$ cat src/rtl/pifo_req_dispatcher_pkg.sv
// Shared types for the PIFO request dispatcher: op and drop-code enums,
// the queued request record and the tree-to-lane mapping.
package pifo_dispatch_pkg;

  localparam int PTW_DEF      = 16;
  localparam int TREE_NUM_DEF = 8;
  localparam int TIDW_DEF     = $clog2(TREE_NUM_DEF);

  typedef enum logic {
    OP_PUSH = 1'b0,
    OP_POP  = 1'b1
  } op_e;

  typedef enum logic [1:0] {
    DROP_NONE  = 2'b00,
    DROP_FULL  = 2'b01,
    DROP_EMPTY = 2'b10
  } drop_code_e;

  typedef struct packed {
    op_e                 op;
    logic [TIDW_DEF-1:0] tree_id;
    logic [PTW_DEF-1:0]  data;
  } req_t;

  function automatic int unsigned lane_of(input int unsigned tree_id, input int unsigned level);
    return tree_id % level;
  endfunction

endpackage

$ cat src/rtl/pifo_req_dispatcher_if.sv
// Valid/ready request stream into the dispatcher; the master drives the
// request, the slave (dispatcher) returns ready.
interface pifo_req_dispatcher_if #(
  parameter int PTW  = 16,
  parameter int TIDW = 3
);
  logic            i_req_valid;
  logic            o_req_ready;
  logic            i_req_op;
  logic [TIDW-1:0] i_req_tree_id;
  logic [PTW-1:0]  i_req_data;

  modport master (
    output i_req_valid, i_req_op, i_req_tree_id, i_req_data,
    input  o_req_ready
  );

  modport slave (
    input  i_req_valid, i_req_op, i_req_tree_id, i_req_data,
    output o_req_ready
  );
endinterface

$ cat src/rtl/pifo_req_dispatcher_fifo.sv
// Synchronous show-ahead FIFO with async active-high reset; pointers carry an
// extra wrap bit so full and empty are told apart without a counter.
module pifo_dispatch_fifo #(
  parameter int W     = 8,
  parameter int DEPTH = 8
) (
  input  logic         i_clk,
  input  logic         i_arst,
  input  logic         i_wr_en,
  input  logic [W-1:0] i_wr_data,
  input  logic         i_rd_en,
  output logic [W-1:0] o_rd_data,
  output logic         o_full,
  output logic         o_empty
);
  localparam int AW = (DEPTH > 1) ? $clog2(DEPTH) : 1;

  logic [AW:0]  r_wptr;
  logic [AW:0]  r_rptr;
  logic [W-1:0] r_mem [DEPTH];
  logic         w_wr;
  logic         w_rd;

  assign w_wr      = i_wr_en && !o_full;
  assign w_rd      = i_rd_en && !o_empty;
  assign o_empty   = (r_wptr == r_rptr);
  assign o_full    = (r_wptr[AW] != r_rptr[AW]) && (r_wptr[AW-1:0] == r_rptr[AW-1:0]);
  assign o_rd_data = r_mem[r_rptr[AW-1:0]];

  // pointer update
  always_ff @(posedge i_clk or posedge i_arst) begin
    if (i_arst) begin
      r_wptr <= {(AW+1){1'b0}};
      r_rptr <= {(AW+1){1'b0}};
    end else begin
      if (w_wr) r_wptr <= r_wptr + {{AW{1'b0}}, 1'b1};
      if (w_rd) r_rptr <= r_rptr + {{AW{1'b0}}, 1'b1};
    end
  end

  // storage write
  always_ff @(posedge i_clk) begin
    if (w_wr) r_mem[r_wptr[AW-1:0]] <= i_wr_data;
  end
endmodule

$ cat src/rtl/pifo_req_dispatcher.sv
// Ingress dispatcher in front of the PIFO: queues push/pop requests, rejects
// push-to-full / pop-from-empty, and issues one-cycle per-lane strobes.
// Optional counters are enabled with `define PIFO_DISPATCH_STATS_EN.
module pifo_req_dispatcher
  import pifo_dispatch_pkg::*;
#(
  parameter int PTW       = PTW_DEF,
  parameter int LEVEL     = 8,
  parameter int TREE_NUM  = TREE_NUM_DEF,
  parameter int TREE_CAP  = 510,
  parameter int INQ_DEPTH = 8,
  parameter int ISSUE_GAP = 2
) (
  input  logic                                     i_clk,
  input  logic                                     i_arst,
  pifo_req_dispatcher_if.slave                     req_if,
  input  logic [LEVEL-1:0]                         i_task_fifo_full,
  output logic [LEVEL-1:0]                         o_push,
  output logic [LEVEL-1:0]                         o_pop,
  output logic [LEVEL-1:0][$clog2(TREE_NUM)-1:0]   o_tree_id,
  output logic [LEVEL-1:0][PTW-1:0]                o_push_data,
  output logic                                     o_drop,
  output logic [1:0]                               o_drop_code,
  output logic                                     o_busy
`ifdef PIFO_DISPATCH_STATS_EN
  ,
  output logic [31:0]                              o_stat_push,
  output logic [31:0]                              o_stat_pop,
  output logic [31:0]                              o_stat_drop,
  output logic [31:0]                              o_stat_stall
`endif
);
  localparam int TIDW = $clog2(TREE_NUM);
  localparam int LW   = (LEVEL > 1) ? $clog2(LEVEL) : 1;
  localparam int OCW  = $clog2(TREE_CAP + 1);
  localparam int GW   = $clog2(ISSUE_GAP + 1);

  req_t                         w_wr_req;
  req_t                         w_head;
  logic [$bits(req_t)-1:0]      w_head_bits;
  logic                         w_wr_en;
  logic                         w_rd_en;
  logic                         w_full;
  logic                         w_empty;
  logic [LW-1:0]                w_lane;
  logic [OCW-1:0]               w_occ_head;
  logic                         w_issue;
  logic                         w_drop;
  logic                         w_stall;
  drop_code_e                   w_code;
  logic [LEVEL-1:0]             w_sel;

  logic [LEVEL-1:0]             r_push;
  logic [LEVEL-1:0]             r_pop;
  logic [LEVEL-1:0][TIDW-1:0]   r_tree_id;
  logic [LEVEL-1:0][PTW-1:0]    r_push_data;
  logic                         r_drop;
  drop_code_e                   r_drop_code;
  logic [OCW-1:0]               r_occ [TREE_NUM];
  logic [GW-1:0]                r_gap [LEVEL];

  assign w_wr_req.op      = op_e'(req_if.i_req_op);
  assign w_wr_req.tree_id = req_if.i_req_tree_id;
  assign w_wr_req.data    = req_if.i_req_data;
  assign w_wr_en          = req_if.i_req_valid && !w_full;
  assign req_if.o_req_ready = !w_full;
  assign o_busy           = !w_empty;

  pifo_dispatch_fifo #(
    .W     ($bits(req_t)),
    .DEPTH (INQ_DEPTH)
  ) u_inq (
    .i_clk     (i_clk),
    .i_arst    (i_arst),
    .i_wr_en   (w_wr_en),
    .i_wr_data (w_wr_req),
    .i_rd_en   (w_rd_en),
    .o_rd_data (w_head_bits),
    .o_full    (w_full),
    .o_empty   (w_empty)
  );

  assign w_head     = req_t'(w_head_bits);
  assign w_lane     = LW'(lane_of(32'(w_head.tree_id), 32'(LEVEL)));
  assign w_occ_head = r_occ[w_head.tree_id];
  assign w_rd_en    = w_issue || w_drop;

  // head decision; a blocked head is held, nothing behind it may pass
  always_comb begin
    w_issue = 1'b0;
    w_drop  = 1'b0;
    w_stall = 1'b0;
    w_code  = DROP_NONE;
    if (w_empty) begin
      w_issue = 1'b0;
    end else if ((r_gap[w_lane] != {GW{1'b0}}) || i_task_fifo_full[w_lane]) begin
      w_stall = 1'b1;
    end else if ((w_head.op == OP_PUSH) && (w_occ_head == OCW'(TREE_CAP))) begin
      w_drop = 1'b1;
      w_code = DROP_FULL;
    end else if ((w_head.op == OP_POP) && (w_occ_head == {OCW{1'b0}})) begin
      w_drop = 1'b1;
      w_code = DROP_EMPTY;
    end else begin
      w_issue = 1'b1;
    end
  end

  // one-hot lane select for the issuing head
  always_comb begin
    w_sel = {LEVEL{1'b0}};
    if (w_issue) begin
      w_sel[w_lane] = 1'b1;
    end else begin
      w_sel = {LEVEL{1'b0}};
    end
  end

  // per-lane strobes, data and sticky tree id
  always_ff @(posedge i_clk or posedge i_arst) begin
    if (i_arst) begin
      r_push      <= {LEVEL{1'b0}};
      r_pop       <= {LEVEL{1'b0}};
      r_tree_id   <= {(LEVEL*TIDW){1'b0}};
      r_push_data <= {(LEVEL*PTW){1'b0}};
    end else begin
      for (int l = 0; l < LEVEL; l++) begin
        r_push[l]      <= w_sel[l] && (w_head.op == OP_PUSH);
        r_pop[l]       <= w_sel[l] && (w_head.op == OP_POP);
        r_push_data[l] <= (w_sel[l] && (w_head.op == OP_PUSH)) ? w_head.data : {PTW{1'b0}};
        if (w_sel[l]) r_tree_id[l] <= w_head.tree_id;
      end
    end
  end

  // issue spacing per lane
  always_ff @(posedge i_clk or posedge i_arst) begin
    if (i_arst) begin
      for (int l = 0; l < LEVEL; l++) r_gap[l] <= {GW{1'b0}};
    end else begin
      for (int l = 0; l < LEVEL; l++) begin
        if (w_sel[l]) r_gap[l] <= GW'(ISSUE_GAP - 1);
        else if (r_gap[l] != {GW{1'b0}}) r_gap[l] <= r_gap[l] - GW'(1);
      end
    end
  end

  // per-tree occupancy, moved only by issued requests
  always_ff @(posedge i_clk or posedge i_arst) begin
    if (i_arst) begin
      for (int t = 0; t < TREE_NUM; t++) r_occ[t] <= {OCW{1'b0}};
    end else begin
      for (int t = 0; t < TREE_NUM; t++) begin
        if (w_issue && (w_head.tree_id == TIDW'(t))) begin
          if (w_head.op == OP_PUSH) r_occ[t] <= r_occ[t] + OCW'(1);
          else                      r_occ[t] <= r_occ[t] - OCW'(1);
        end
      end
    end
  end

  // drop pulse lines up with where the strobe would have been
  always_ff @(posedge i_clk or posedge i_arst) begin
    if (i_arst) begin
      r_drop      <= 1'b0;
      r_drop_code <= DROP_NONE;
    end else begin
      r_drop      <= w_drop;
      r_drop_code <= w_code;
    end
  end

  assign o_push      = r_push;
  assign o_pop       = r_pop;
  assign o_tree_id   = r_tree_id;
  assign o_push_data = r_push_data;
  assign o_drop      = r_drop;
  assign o_drop_code = r_drop_code;

`ifdef PIFO_DISPATCH_STATS_EN
  logic [31:0] r_stat_push;
  logic [31:0] r_stat_pop;
  logic [31:0] r_stat_drop;
  logic [31:0] r_stat_stall;

  // free-running event counters, wrapping modulo 2^32
  always_ff @(posedge i_clk or posedge i_arst) begin
    if (i_arst) begin
      r_stat_push  <= 32'd0;
      r_stat_pop   <= 32'd0;
      r_stat_drop  <= 32'd0;
      r_stat_stall <= 32'd0;
    end else begin
      if (w_issue && (w_head.op == OP_PUSH)) r_stat_push <= r_stat_push + 32'd1;
      if (w_issue && (w_head.op == OP_POP))  r_stat_pop  <= r_stat_pop + 32'd1;
      if (w_drop)  r_stat_drop  <= r_stat_drop + 32'd1;
      if (w_stall) r_stat_stall <= r_stat_stall + 32'd1;
    end
  end

  assign o_stat_push  = r_stat_push;
  assign o_stat_pop   = r_stat_pop;
  assign o_stat_drop  = r_stat_drop;
  assign o_stat_stall = r_stat_stall;
`endif
endmodule

$ cat src/flat_wrapper.sv
// flat-port wrapper written by rule: the top's interface ports become plain ports
module pifo_req_dispatcher_flat import pifo_dispatch_pkg::*;
#(
  parameter int PTW       = PTW_DEF,
  parameter int LEVEL     = 8,
  parameter int TREE_NUM  = TREE_NUM_DEF,
  parameter int TREE_CAP  = 510,
  parameter int INQ_DEPTH = 8,
  parameter int ISSUE_GAP = 2
)
  (i_clk, i_arst, i_task_fifo_full, o_push, o_pop, o_tree_id, o_push_data, o_drop, o_drop_code, o_busy, req_if_i_req_valid, req_if_i_req_op, req_if_i_req_tree_id, req_if_i_req_data, req_if_o_req_ready);
  pifo_req_dispatcher_if #(.PTW(PTW), .TIDW(3)) req_if_i ();
  input  logic i_clk;
  input  logic i_arst;
  input  logic [LEVEL-1:0] i_task_fifo_full;
  output logic [LEVEL-1:0] o_push;
  output logic [LEVEL-1:0] o_pop;
  output logic [LEVEL-1:0][$clog2(TREE_NUM)-1:0] o_tree_id;
  output logic [LEVEL-1:0][PTW-1:0] o_push_data;
  output logic o_drop;
  output logic [1:0] o_drop_code;
  output logic o_busy;
  input wire logic [$bits(req_if_i.i_req_valid)-1:0] req_if_i_req_valid;
  input wire logic [$bits(req_if_i.i_req_op)-1:0] req_if_i_req_op;
  input wire logic [$bits(req_if_i.i_req_tree_id)-1:0] req_if_i_req_tree_id;
  input wire logic [$bits(req_if_i.i_req_data)-1:0] req_if_i_req_data;
  output wire logic [$bits(req_if_i.o_req_ready)-1:0] req_if_o_req_ready;
  assign req_if_i.i_req_valid = req_if_i_req_valid;
  assign req_if_i.i_req_op = req_if_i_req_op;
  assign req_if_i.i_req_tree_id = req_if_i_req_tree_id;
  assign req_if_i.i_req_data = req_if_i_req_data;
  assign req_if_o_req_ready = req_if_i.o_req_ready;
  pifo_req_dispatcher #(.PTW(PTW), .LEVEL(LEVEL), .TREE_NUM(TREE_NUM), .TREE_CAP(TREE_CAP), .INQ_DEPTH(INQ_DEPTH), .ISSUE_GAP(ISSUE_GAP)) u_core (.i_clk(i_clk), .i_arst(i_arst), .req_if(req_if_i), .i_task_fifo_full(i_task_fifo_full), .o_push(o_push), .o_pop(o_pop), .o_tree_id(o_tree_id), .o_push_data(o_push_data), .o_drop(o_drop), .o_drop_code(o_drop_code), .o_busy(o_busy));
endmodule
$ cat config.mk
export PLATFORM = ihp-sg13g2
export DESIGN_NAME = pifo_req_dispatcher_flat
export DESIGN_NICKNAME = d
export VERILOG_FILES = /design/src/rtl/pifo_req_dispatcher_pkg.sv /design/src/rtl/pifo_req_dispatcher_if.sv /design/src/rtl/pifo_req_dispatcher_fifo.sv /design/src/rtl/pifo_req_dispatcher.sv /design/src/flat_wrapper.sv
export SDC_FILE = /design/constraint.sdc
export NUM_CORES = 1
export LEC_CHECK = 0
export ABC_AREA = 1
export BUFFER_PORTS_ARGS = -buffer_cell sg13g2_buf_2
export CAP_MARGIN = 20
export CORE_UTILIZATION = 50
export CTS_BUF_LIST = sg13g2_buf_8
export DETAILED_ROUTE_END_ITERATION = 10
export MAX_ROUTING_LAYER = Metal4
export PLACE_DENSITY = 0.71
export SLEW_MARGIN = 30
export SYNTH_ARGS = -nofsm -noshare
export SYNTH_HDL_FRONTEND = slang
export SYNTH_SLANG_ARGS = --single-unit
$ cat constraint.sdc
create_clock -name i_clk -period 5.9 [get_ports i_clk]
set_input_delay 0 -clock i_clk [delete_from_list [all_inputs] [get_ports i_clk]]
set_output_delay 0 -clock i_clk [all_outputs]
set_load 0.01 [all_outputs]
== Yosys cells after proc, flatten, opt, wreduce, memory -nomap -nowiden ==
Memory sizes are Yosys's and may differ from the RTL's.
Cells that the tools add are included.
Storage, ports and cells
  memories: 1
  flip-flop bits (word level): 267
  RAM bits: 160
  word-level logic and storage cells: 192
Cells by class
  mux-type cells: 57
  add/subtract/negate cells: 26
  $lt $le $gt $ge: 3
  bitwise logic cells: 2
  reductions and logical operators: 54
  eq/ne operators: 11
Memories
  u_core.u_inq.r_mem: depth 8, bits a word 20, rd ports 1, clocked after Yosys merged registers in 0, wr ports 1, RTL line pifo_req_dispatcher_fifo.sv:20  | logic [W-1:0] r_mem [DEPTH];
Operators by type and width (number)
  $mux 16: 8
  $mux 9: 10
  $add 9x1->9 const B: 8
  $sub 9x1->9 const B: 8
  $mux 2: 22
  $reduce_bool 2->1: 17
  $logic_and 1x1->1: 31
  $bmux 9 s3: 1
  $sub 2x1->2 const B: 8
  $eq 3x3->1 const B: 4
  $mux 1: 12
  $eq 9x9->1 const B: 1
  $logic_not 9->1: 1
  $add 4x1->4 const B: 2
  $mux 8: 1
  $bmux 2 s3: 1
  $eq 3x2->1 const B: 2
  $eq 4x4->1: 1
  $ge 4x4->1 const B: 1
  $lt 3x4->1 const B: 1
  $not 3->4: 1
  $bmux 1 s3: 1
  $demux 1 s3: 1
  $eq 3x1->1 const B: 1
  other kinds (7): 9

== Longest topological paths before layout ==
Gate-level depths: netlist (run 1).
An unclocked memory read counts as a cell.
  depth in word-level cells: 14
  depth in mapped cells: 28
  gate-level depth less buffers: 21

== Cells and area by module ==
A second synthesis (run 1) with hierarchy kept.
Second synthesis, totals
  cells, all modules: 2174
  area, all modules: 37136.2 sq um
Modules (own cells, without submodules)
  pifo_req_dispatcher: times used 1, cells each 1354, sequential area each 12688.1 sq um, area an instance 23097.2 sq um
  pifo_dispatch_fifo: times used 1, cells each 820, sequential area each 8230.1 sq um, area an instance 14039.0 sq um

== Least setup slack after synthesis (run 1) ==
OpenSTA, ideal clock, no wires.
  kind: register -> register
  start: register u_core.u_inq.r_rptr[0]
  end: register u_core.r_push_data, in the netlist u_core.o_push_data[102]
  clock period less this slack: 1.980 ns
  arrival time: 1.859 ns
  stages on the path, launching flop included: 28
  data required time: 5.779 ns
  setup time: 0.121 ns
  setup slack: 3.920 ns
  cells stage by stage: dfrbpq_1 > buf_16 > buf_16 > nor2_1 > nor3_2 > inv_1 > nand2_2 > nand2_2 > nor2_2 > buf_8 > nand2_2 > buf_8 > inv_2 > nand2_1 > nand2_2 > nor2_2 > nand2_2 > inv_1 > nand2_2 > nor2_1 > nor2b_2 > buf_8 > nor3_2 > buf_8 > nand2_2 > buf_8 > buf_16 > nor2_2
Between the ends
  word-level cells in the longest chain between the ends: 14
  elaborated cells between the ends (all ways): 30
  classes of those cells: order compare: 2; eq/ne: 2; mux: 16; bitwise: 2; reduce/logical: 7; memory: 1
Ends and longest elaborated chain
  from (decl): RTL line pifo_req_dispatcher_fifo.sv:19  | logic [AW:0] r_rptr;
  from (signal assigned): RTL line pifo_req_dispatcher_fifo.sv:34  | r_rptr <= {(AW+1){1'b0}};
  from (signal assigned): RTL line pifo_req_dispatcher_fifo.sv:37  | if (w_rd) r_rptr <= r_rptr + {{AW{1'b0}}, 1'b1};
  $mem_v2 8x20
  $not 3->4 (implied by the code): RTL line pifo_req_dispatcher.sv:85, pifo_req_dispatcher.sv:96
  $bmux 9 s3: RTL line pifo_req_dispatcher.sv:85  | assign w_occ_head = r_occ[w_head.tree_id];
  $mux 9 (implied by the code) (2 in a row): RTL line pifo_req_dispatcher.sv:85
  $logic_not 9->1: RTL line pifo_req_dispatcher.sv:101  | end else if ((w_head.op == OP_POP) && (w_occ_head == {OCW{1'b0}})) begin
  $logic_and 1x1->1: RTL line pifo_req_dispatcher.sv:101
  $mux 1: RTL line pifo_req_dispatcher.sv:101
  $mux 1: RTL line pifo_req_dispatcher.sv:98  | end else if ((w_head.op == OP_PUSH) && (w_occ_head == OCW'(TREE_CAP))) begin
  $mux 1: RTL line pifo_req_dispatcher.sv:96  | end else if ((r_gap[w_lane] != {GW{1'b0}}) || i_task_fifo_full[w_lane]) begin
  $mux 1: RTL line pifo_req_dispatcher.sv:94  | if (w_empty) begin
  $mux 8: RTL line pifo_req_dispatcher.sv:112  | if (w_issue) begin
  $logic_and 1x1->1: RTL line pifo_req_dispatcher.sv:130  | r_push_data[l] <= (w_sel[l] && (w_head.op == OP_PUSH)) ? w_head.data : {PTW{1'b0}};
  $mux 16 *: RTL line pifo_req_dispatcher.sv:130
  to (signal assigned): RTL line pifo_req_dispatcher.sv:125  | r_push_data <= {(LEVEL*PTW){1'b0}};
  to (signal, indexed assignment): RTL line pifo_req_dispatcher.sv:130
  to (decl): RTL line pifo_req_dispatcher.sv:56  | logic [LEVEL-1:0][PTW-1:0] r_push_data;
Every way passes the cells marked *; elsewhere a longest branch is shown, timed or not. The select of a mux whose other input is x is not followed.
A chain may end at the register's enable or synchronous reset.

== Final worst setup path (run 1) ==
  start: register u_core.u_inq.r_rptr[0]
  end: register u_core.r_push_data, in the netlist u_core.o_push_data[73]
Same word-level chain as after synthesis.

==> results of run 1 <==
## sequential cells by signal, indices dropped and copies added (netlist names)
name	flops
u_core.o_drop_code	2
u_core.u_inq.r_wptr	4
u_core.u_inq.r_rptr	4
u_core.o_push_data	128
u_core.u_inq.r_mem	160
u_core.o_pop	8
u_core.r_gap	16
u_core.r_occ	72
u_core.o_drop	1
u_core.o_push	8
u_core.o_tree_id	24
## layer usage
layer | track usage | vias to the layer above | part of all wire
Metal1 | - | 7991 | -
Metal2 | 0.225 | 6894 | 0.50
Metal3 | 0.166 | 245 | 0.47
Metal4 | 0.000902 | 0 | 0.021
Metal5 | - | - | 0
## critical path, stage by stage, from the launching register on
cell             delay [ps]
sg13g2_dfrbpq_1         200
sg13g2_buf_1            220
sg13g2_nor2_2           180
sg13g2_buf_1            180
sg13g2_nand2_2           60
sg13g2_nand3_1           80
sg13g2_nand2_1           60
sg13g2_nand2_2          110
sg13g2_buf_1            180
sg13g2_nor2_1           310
sg13g2_a22oi_1          150
sg13g2_nand2_1           90
sg13g2_nor2_2            50
sg13g2_nand2_2           40
sg13g2_nor2_2            30
sg13g2_nand2_2           50
sg13g2_nand2_2          160
sg13g2_nor3_2           300
sg13g2_nand2_2          170
sg13g2_buf_1            200
sg13g2_buf_1            210
sg13g2_nor2_1            90
## cell type report
class | instances | area [um2] | share of cell area
Timing Repair Buffer | 395 | 3330 | 0.0820
Clock buffer | 65 | 1530 | 0.0377
Clock inverter | 2 | 16.3 | 0.000401
Sequential cell | 427 | 20900 | 0.514
Tie cell | 160 | 1160 | 0.0285
Inverter | 126 | 758 | 0.0186
Multi-Input combinational cell | 1455 | 13000 | 0.319
## Yosys cell counts
master	instances
sg13g2_dfrbpq_1	427
sg13g2_inv_1	102
sg13g2_o21ai_1	200
sg13g2_tiehi	1
sg13g2_inv_8	1
sg13g2_nand2b_2	2
sg13g2_a21oi_2	5
sg13g2_xor2_1	29
sg13g2_nor3_2	10
sg13g2_xnor2_1	70
sg13g2_inv_2	18
sg13g2_nand4_1	6
sg13g2_nand2b_1	99
sg13g2_buf_4	10
sg13g2_buf_2	7
sg13g2_inv_4	5
sg13g2_nor2b_2	2
sg13g2_nor2_2	60
sg13g2_nor4_2	1
sg13g2_buf_1	103
sg13g2_a22oi_1	17
sg13g2_a21oi_1	98
sg13g2_nor2b_1	33
sg13g2_nand2_2	39
sg13g2_nand3_1	123
sg13g2_a221oi_1	1
sg13g2_buf_8	46
sg13g2_nand3b_1	2
sg13g2_nor2_1	199
sg13g2_buf_16	6
sg13g2_nor3_1	26
sg13g2_nand2_1	433
## how the worst max path moves through the flow
stage,slack [ps],end,depth (start not counted)
floorplan,1180,u_core.o_drop$_DFF_PP0_,1
global placement,2790,u_core.o_push_data[105]$_DFF_PP0_,21
detailed placement,2670,u_core.o_push_data[108]$_DFF_PP0_,23
CTS,2670,u_core.o_push_data[108]$_DFF_PP0_,23
global route,2350,u_core.o_push_data[41]$_DFF_PP0_,23
finish,2640,u_core.o_push_data[73]$_DFF_PP0_,21
## per-stage QoR
stage / std cells / hold slack (ps) / utilization
2_1_floorplan: 2340 / 143 / -
3_3_place_gp: 2552 / 229 / 0.535
3_5_place_dp: 2552 / 228 / 0.535
4_1_cts: 2630 / 1.26 / 0.559
5_1_grt: 2630 / 7.10 / 0.559
6_report: 2630 / 31.9 / 0.559
## cells by family after synthesis
family	Yosys count	synth area share
and+or+nand+nor	1035	0.231
DFF	427	0.566
xor gates and xnor gates	99	0.0389
AOI/OAI and AO/OA	321	0.0805
other	1	0.000196
buffers and inverters	298	0.0831
## cells in the final DEF, fill, tap and decap left out, types with 6 or more instances in the layout
master                Yosys  layout
sg13g2_a21oi_1           98      98
sg13g2_a22oi_1           17      17
sg13g2_buf_1            103     181
sg13g2_buf_2              7     203
sg13g2_buf_8             46      65
sg13g2_dfrbpq_1         427     427
sg13g2_dlygate4sd3_1      0      11
sg13g2_inv_1            102     103
sg13g2_inv_2             18      18
sg13g2_inv_4              5       6
sg13g2_nand2_1          433     433
sg13g2_nand2_2           39      39
sg13g2_nand2b_1          99      99
sg13g2_nand3_1          123     123
sg13g2_nand4_1            6       6
sg13g2_nor2_1           199     199
sg13g2_nor2_2            60      60
sg13g2_nor2b_1           33      33
sg13g2_nor3_1            26      26
sg13g2_nor3_2            10      10
sg13g2_o21ai_1          200     200
sg13g2_tiehi              1     160
sg13g2_xnor2_1           70      70
sg13g2_xor2_1            29      29
## timing repair
action / CTS / global route
setup buffers: 0 / 0
hold endpoints to repair: 59 / 0
hold buffers: 11 / 0
==> summary.json, run 1 <==
{
  "run_status": {
    "status": "finished clean"
  },
  "yosys": {
    "netlist_top_cells_area": "sg13g2_dfrbpq_1 57%, sg13g2_nand2_1 8.5%, sg13g2_o21ai_1 4.9%",
    "ys_ff_latch": 427,
    "synth.avg_cell_area_um2": 16.9,
    "synth-seq-area-share": 0.566,
    "yosysTopAreaCell": "sg13g2_dfrbpq_1",
    "yosys.area.top_type_share": 0.566,
    "synth_area_mm2": 0.0370,
    "synth.yosys.warnings": 1,
    "synth.lib_cells_used.distinct": 32,
    "postSynthCellCount": 2181
  },
  "cells_and_area": {
    "fin_area_mm2": 0.0407,
    "area_added_between_synthesis_and_finish_pct": 10.1,
    "fin_nets": 2659,
    "num-fill-cells": 3951,
    "insertedDiodeCount": 0,
    "drive_gt1_frac": 0.157
  },
  "setup_path": {
    "r2r_setup_slack_ps": 2640,
    "capture_point_of_the_worst_reg_to_reg_path": "u_core.o_push_data[73]$_DFF_PP0_",
    "worst-r2r-cell-count": 21,
    "setup.worst_path.start_class": "register",
    "crit-reg2reg-launch": "u_core.u_inq.r_rptr[0]$_DFFE_PP0P_",
    "worst_setup_path_startpoint": "u_core.u_inq.r_rptr[0]$_DFFE_PP0P_",
    "crit_type": "reg -> reg",
    "worstPathRequired_ps": 6070,
    "cp_data_arrival_time_ps": 3430,
    "path_max_fanout": 8,
    "crit_path_end_kind": "register"
  },
  "clock_network": {
    "cts_resized": 0,
    "cts_root_buffer": "sg13g2_buf_8",
    "cts_max_path_buffers": 3,
    "cts_max_level": 3,
    "clk_latency_ps": 330,
    "path_clk_slew_ps": 30,
    "cts-buffers-inserted": 63,
    "clock_sinks": 427,
    "tritoncts": "built"
  },
  "sta": {
    "timing_max_transition_violations_final": 0,
    "setup_repair_after_global_routing_missed_its_margin": "false",
    "drv_fanout": 0,
    "setup_tns_ps": 0,
    "setup_viol_count_final": 0,
    "period_minus_slack_ps": 3260,
    "fmax_mhz": 307,
    "clock_skew_ps": 22.5,
    "finalWorstSetupSlack_ps": 2640,
    "tightestPinTransition_ps": 676,
    "timing.max_slew.rel_slack": 0.730,
    "hold_viol": 0,
    "fin_crit_sh": 0.552
  },
  "routing": {
    "wl_metal3_um": 33600,
    "routedLengthmetal2_um": 35600,
    "drtIter0Drc": 652,
    "num_vias": 15130,
    "metal4RoutedLength_um": 1500,
    "final_antenna_net_count": 0,
    "detail_routed_net_length_per_standard_cell_um": 26.9,
    "drt_first_pass_iters": 5,
    "detail_route.drc_violations": 0,
    "avgViaCountPerCell": 5.75,
    "post_detailed_routing_wire_length_um": 70700
  },
  "place": {
    "post_dp_cell_area_mm2": 0.0389,
    "gp_congestion": 0.614,
    "place.detailed.hpwl_um": 54900,
    "buffer_ports.inserted": 203,
    "preCtsSetupSlack_ps": 2670
  },
  "floorplanning": {
    "core_mm2": 0.0728,
    "design.die.area_mm2": 0.0942,
    "pin_count": 204,
    "floorplan.initialDensity": 0.508,
    "floorplan_row_count": 71,
    "die_w_um": 307,
    "die_height_um": 307,
    "well_tap_count": 0
  },
  "global_route": {
    "grtUsageTotal": 0.133,
    "number_of_global_route_vias_before_repair": 15549,
    "antenna_found_initial": 0,
    "grt.overflow.total": 0,
    "grt_pass1_wl_um": 109000,
    "grt_start_max_net_pins": 9
  },
  "hold_path": {
    "hold_start": "req_if_i_req_tree_id[0]",
    "hold_path_depth": 3,
    "hp-class": "in -> reg",
    "hold-path-endpoint": "u_core.u_inq.r_mem[3][16]$_DFFE_PP_"
  },
  "job": {
    "drv.max_cap_violation_count": 0
  }
}
Power of run 1 is left out: the tool's default activity adds up to more than one toggle a clock period on the data nets, which glitch-free logic cannot reach.
==> run 2: changes to the inputs <==
==> constraint.sdc (replaced) <==
create_clock -name i_clk -period 3.11 [get_ports i_clk]
set_input_delay 0 -clock i_clk [delete_from_list [all_inputs] [get_ports i_clk]]
set_output_delay 0 -clock i_clk [all_outputs]
set_load 0.01 [all_outputs]
==> run 2 against run 1 <==
Against the previous run:
- routed wire length is 0.25% lower
- via count rose by 0.85%
- cell count increased by 1.0%
- first-iteration DRC count rose by 30%
- register-to-register slack got worse by 2300 ps
- clock skew fell by 11 ps
- hold slack lost 8.0 ps
- die area did not move
- sequential cell count did not move
- design area up 0.66%
- largest cell class unchanged
- highest routed layer unchanged
==> summary.json, run 2 (synthesis results as in run 1) <==
{
  "place": {
    "gp_congestion": {"value": 0.615, "change": "was 0.614"},
    "buffer_ports.inserted": {"value": 203, "change": "unchanged"},
    "preCtsSetupSlack": {"value": 227, "unit": "ps", "change": "was 2670 ps"},
    "numPlacedInstances": {"value": 2567, "change": "was 2552"},
    "place.detailed.hpwl": {"value": 55500, "unit": "um", "change": "was 54900 um"}
  },
  "setup_path": {
    "worstPathRequired": {"value": 3280, "unit": "ps", "change": "was 6070 ps"},
    "critical_path.most_common_cell": {"value": "sg13g2_nand2_1", "change": "was sg13g2_nand2_2"},
    "crit-reg2reg-launch": {"value": "u_core.u_inq.r_rptr[1]$_DFFE_PP0P_", "change": "was u_core.u_inq.r_rptr[0]$_DFFE_PP0P_"},
    "path_max_fanout": {"value": 8, "change": "unchanged"},
    "r2r_setup_slack": {"value": 360, "unit": "ps", "change": "was 2640 ps"},
    "worst_setup_path_endpoint": {"value": "u_core.o_push_data[75]$_DFF_PP0_", "change": "was u_core.o_push_data[73]$_DFF_PP0_"},
    "cp_data_arrival_time": {"value": 2920, "unit": "ps", "change": "was 3430 ps"},
    "crit_path_end_kind": {"value": "register", "change": "unchanged"},
    "setup.worst_path.start_class": {"value": "register", "change": "unchanged"},
    "worst-r2r-cell-count": {"value": 21, "change": "unchanged"},
    "critPathMaxStageDelay": {"value": 320, "unit": "ps", "change": "was 310 ps"},
    "capture_point_of_the_worst_reg_to_reg_path": {"value": "u_core.o_push_data[75]$_DFF_PP0_", "change": "was u_core.o_push_data[73]$_DFF_PP0_"},
    "worst_setup_path_startpoint": {"value": "u_core.u_inq.r_rptr[1]$_DFFE_PP0P_", "change": "was u_core.u_inq.r_rptr[0]$_DFFE_PP0P_"},
    "crit_chain": {"value": "inv_4, nor2_2, nand2_1, nand3_1, nand2_1, nand2_2, buf_1, nor2_2, nand2_1, nand2_1, nor2_1, nand2_1, nand2_1, nor3_2, nand2_2, nand2_2, nor3_2, nand2_2, buf_2, buf_1, nor2_1", "change": "was buf_1, nor2_2, buf_1, nand2_2, nand3_1, nand2_1, nand2_2, buf_1, nor2_1, a22oi_1, nand2_1, nor2_2, nand2_2, nor2_2, nand2_2, nand2_2, nor3_2, nand2_2, buf_1, buf_1, nor2_1"},
    "worst_path_max_delay_cell": {"value": "sg13g2_nor3_2", "change": "was sg13g2_nor2_1"},
    "crit_type": {"value": "reg -> reg", "change": "unchanged"}
  },
  "sta": {
    "period_minus_slack": {"value": 2750, "unit": "ps", "change": "was 3260 ps"},
    "finalWorstSetupSlack": {"value": 361, "unit": "ps", "change": "was 2640 ps"},
    "setup_repair_after_global_routing_missed_its_margin": {"value": "false", "change": "unchanged"},
    "timing.max_slew.rel_slack": {"value": 0.738, "change": "was 0.730"},
    "fmax": {"value": 364, "unit": "MHz", "change": "was 307 MHz"},
    "fin_crit_sh": {"value": 0.884, "change": "was 0.552"},
    "hold_viol": {"value": 0, "change": "unchanged"},
    "tightestPinTransition": {"value": 658, "unit": "ps", "change": "was 676 ps"},
    "drv_fanout": {"value": 0, "change": "unchanged"},
    "setup_tns": {"value": 0, "unit": "ps", "change": "unchanged"},
    "timing_max_transition_violations_final": {"value": 0, "change": "unchanged"},
    "clock_skew": {"value": 11.5, "unit": "ps", "change": "was 22.5 ps"},
    "final.hold.worst_slack": {"value": 23.9, "unit": "ps", "change": "was 31.9 ps"},
    "setup_viol_count_final": {"value": 0, "change": "unchanged"}
  },
  "cells_and_area": {
    "layout_common_cells": {"value": "433 x sg13g2_nand2_1, 426 x sg13g2_dfrbpq_1, 211 x sg13g2_buf_2", "change": "was 433 x sg13g2_nand2_1, 427 x sg13g2_dfrbpq_1, 203 x sg13g2_buf_2"},
    "post_route_insts_no_fill": {"value": 2657, "change": "was 2630"},
    "fin_nets": {"value": 2685, "change": "was 2659"},
    "num-fill-cells": {"value": 3853, "change": "was 3951"},
    "largest_register_ffs": {"value": 160, "change": "unchanged"},
    "insertedDiodeCount": {"value": 0, "change": "unchanged"},
    "multi_input_comb_area": {"value": 0.0130, "unit": "mm2", "change": "about the same"},
    "sequential_cell_area": {"value": 0.0209, "unit": "mm2", "change": "about the same"},
    "drive_gt1_frac": {"value": 0.161, "change": "was 0.157"},
    "area_added_between_synthesis_and_finish": {"value": 10.8, "unit": "%", "change": "was 10.1%"},
    "layout.cells.most_common": {"value": "sg13g2_nand2_1", "change": "unchanged"}
  },
  "floorplanning": {
    "die_height": {"value": 307, "unit": "um", "change": "unchanged"},
    "floorplan.initialDensity": {"value": 0.508, "change": "unchanged"},
    "pin_count": {"value": 204, "change": "unchanged"},
    "well_tap_count": {"value": 0, "change": "unchanged"},
    "floorplan_row_count": {"value": 71, "change": "unchanged"},
    "design.die.area": {"value": 0.0942, "unit": "mm2", "change": "unchanged"},
    "core": {"value": 0.0728, "unit": "mm2", "change": "unchanged"},
    "die_w": {"value": 307, "unit": "um", "change": "unchanged"}
  },
  "clock_network": {
    "tritoncts": {"value": "built", "change": "unchanged"},
    "path_clk_slew": {"value": 30, "unit": "ps", "change": "about the same"},
    "clk_latency": {"value": 320, "unit": "ps", "change": "was 330 ps"},
    "cts_max_level": {"value": 3, "change": "unchanged"},
    "clock_sinks": {"value": 427, "change": "unchanged"},
    "cts_root_buffer": {"value": "sg13g2_buf_8", "change": "unchanged"},
    "cts-buffers-inserted": {"value": 63, "change": "unchanged"},
    "cts_max_path_buffers": {"value": 3, "change": "unchanged"}
  },
  "global_route": {
    "antenna_found_initial": {"value": 0, "change": "unchanged"},
    "grtUsageTotal": {"value": 0.133, "change": "about the same"},
    "globalRoutemetal3Util": {"value": 0.164, "change": "was 0.166"},
    "number_of_global_route_vias_before_repair": {"value": 15647, "change": "was 15549"},
    "globalRoutemetal4Util": {"value": 0.00108, "change": "was 0.000902"},
    "grt_most_used_layer": {"value": "Metal2", "change": "unchanged"},
    "grt_start_max_net_pins": {"value": 9, "change": "unchanged"},
    "grt_util_metal2": {"value": 0.225, "change": "about the same"},
    "grt_pass1_wl": {"value": 108000, "unit": "um", "change": "was 109000 um"},
    "grt.overflow.total": {"value": 0, "change": "unchanged"}
  },
  "routing": {
    "detail_routed_net_length_per_standard_cell": {"value": 26.6, "unit": "um", "change": "was 26.9 um"},
    "routedLengthmetal2": {"value": 35700, "unit": "um", "change": "was 35600 um"},
    "final_antenna_net_count": {"value": 0, "change": "unchanged"},
    "detail_route.drc_violations": {"value": 0, "change": "unchanged"},
    "avgViaCountPerCell": {"value": 5.74, "change": "was 5.75"},
    "wl_metal3": {"value": 33300, "unit": "um", "change": "was 33600 um"},
    "metal4RoutedLength": {"value": 1530, "unit": "um", "change": "was 1500 um"},
    "drt_first_pass_iters": {"value": 5, "change": "unchanged"},
    "post_detailed_routing_wire_length": {"value": 70500, "unit": "um", "change": "was 70700 um"},
    "drtIter0Drc": {"value": 850, "change": "was 652"},
    "num_vias": {"value": 15258, "change": "was 15130"}
  },
  "job": {
    "drv.max_cap_violation_count": {"value": 0, "change": "unchanged"}
  },
  "run_status": {
    "status": {"value": "finished clean", "change": "unchanged"}
  },
  "hold_path": {
    "hp-class": {"value": "in -> reg", "change": "unchanged"}
  }
}
==> run 2: routing by layer <==
metal   up-vias  share of wire
Metal5        -              0
Metal4        0          0.022
Metal3      263           0.47
Metal2     6959           0.51
Metal1     8036              -
==> run 2: worst min path at each step <==
stage | from | endpoint | slack, ps | cells after the start
floorplan | req_if_i_req_valid | u_core.u_inq.r_wptr[0]$_DFFE_PP0P_ | 140 | 2
global route | req_if_i_req_tree_id[1] | u_core.u_inq.r_mem[7][17]$_DFFE_PP_ | 3 | 3
detailed placement | u_core.o_pop[6]$_DFF_PP0_ | o_pop[6] | 230 | 1
global placement | u_core.o_push_data[60]$_DFF_PP0_ | o_push_data[60] | 230 | 1
finish | req_if_i_req_op | u_core.u_inq.r_mem[1][19]$_DFFE_PP_ | 20 | 3
CTS | req_if_i_req_data[12] | u_core.u_inq.r_mem[4][12]$_DFFE_PP_ | 3 | 3
==> run 2: worst max-delay path, delay by kind of cell (launching register included) <==
family	cells	cell delay, ps
buf+inv	4	560
flops	1	290
simple gates	17	1740
==> run 2: through the flow <==
| step | instance area [um2] | utilization |
|---|---|---|
| floorplan | 38100 | - |
| global placement | 39100 | 0.537 |
| detailed placement | 39100 | 0.537 |
| CTS | 40900 | 0.561 |
| global route | 40900 | 0.563 |
| finish | 40900 | 0.563 |
==> run 2: repair_timing <==
| item | in CTS | in global routing |
|---|---|---|
| endpoints found under the hold margin | 39 | 0 |
| resized for setup | 0 | 2 |
| hold buffers | 12 | 0 |
| endpoints found under the setup margin | 0 | 25 |
| setup buffers | 0 | 10 |
==> run 2: layout make-up <==
type,instances,area share
Clock inverter,2,0.000266
Inverter,126,0.0186
Tie cell,160,0.0284
Multi-Input combinational cell,1455,0.317
Timing Repair Buffer,421,0.0873
Clock buffer,66,0.0380
Sequential cell,427,0.511
Power of run 2 is left out for the same reason.
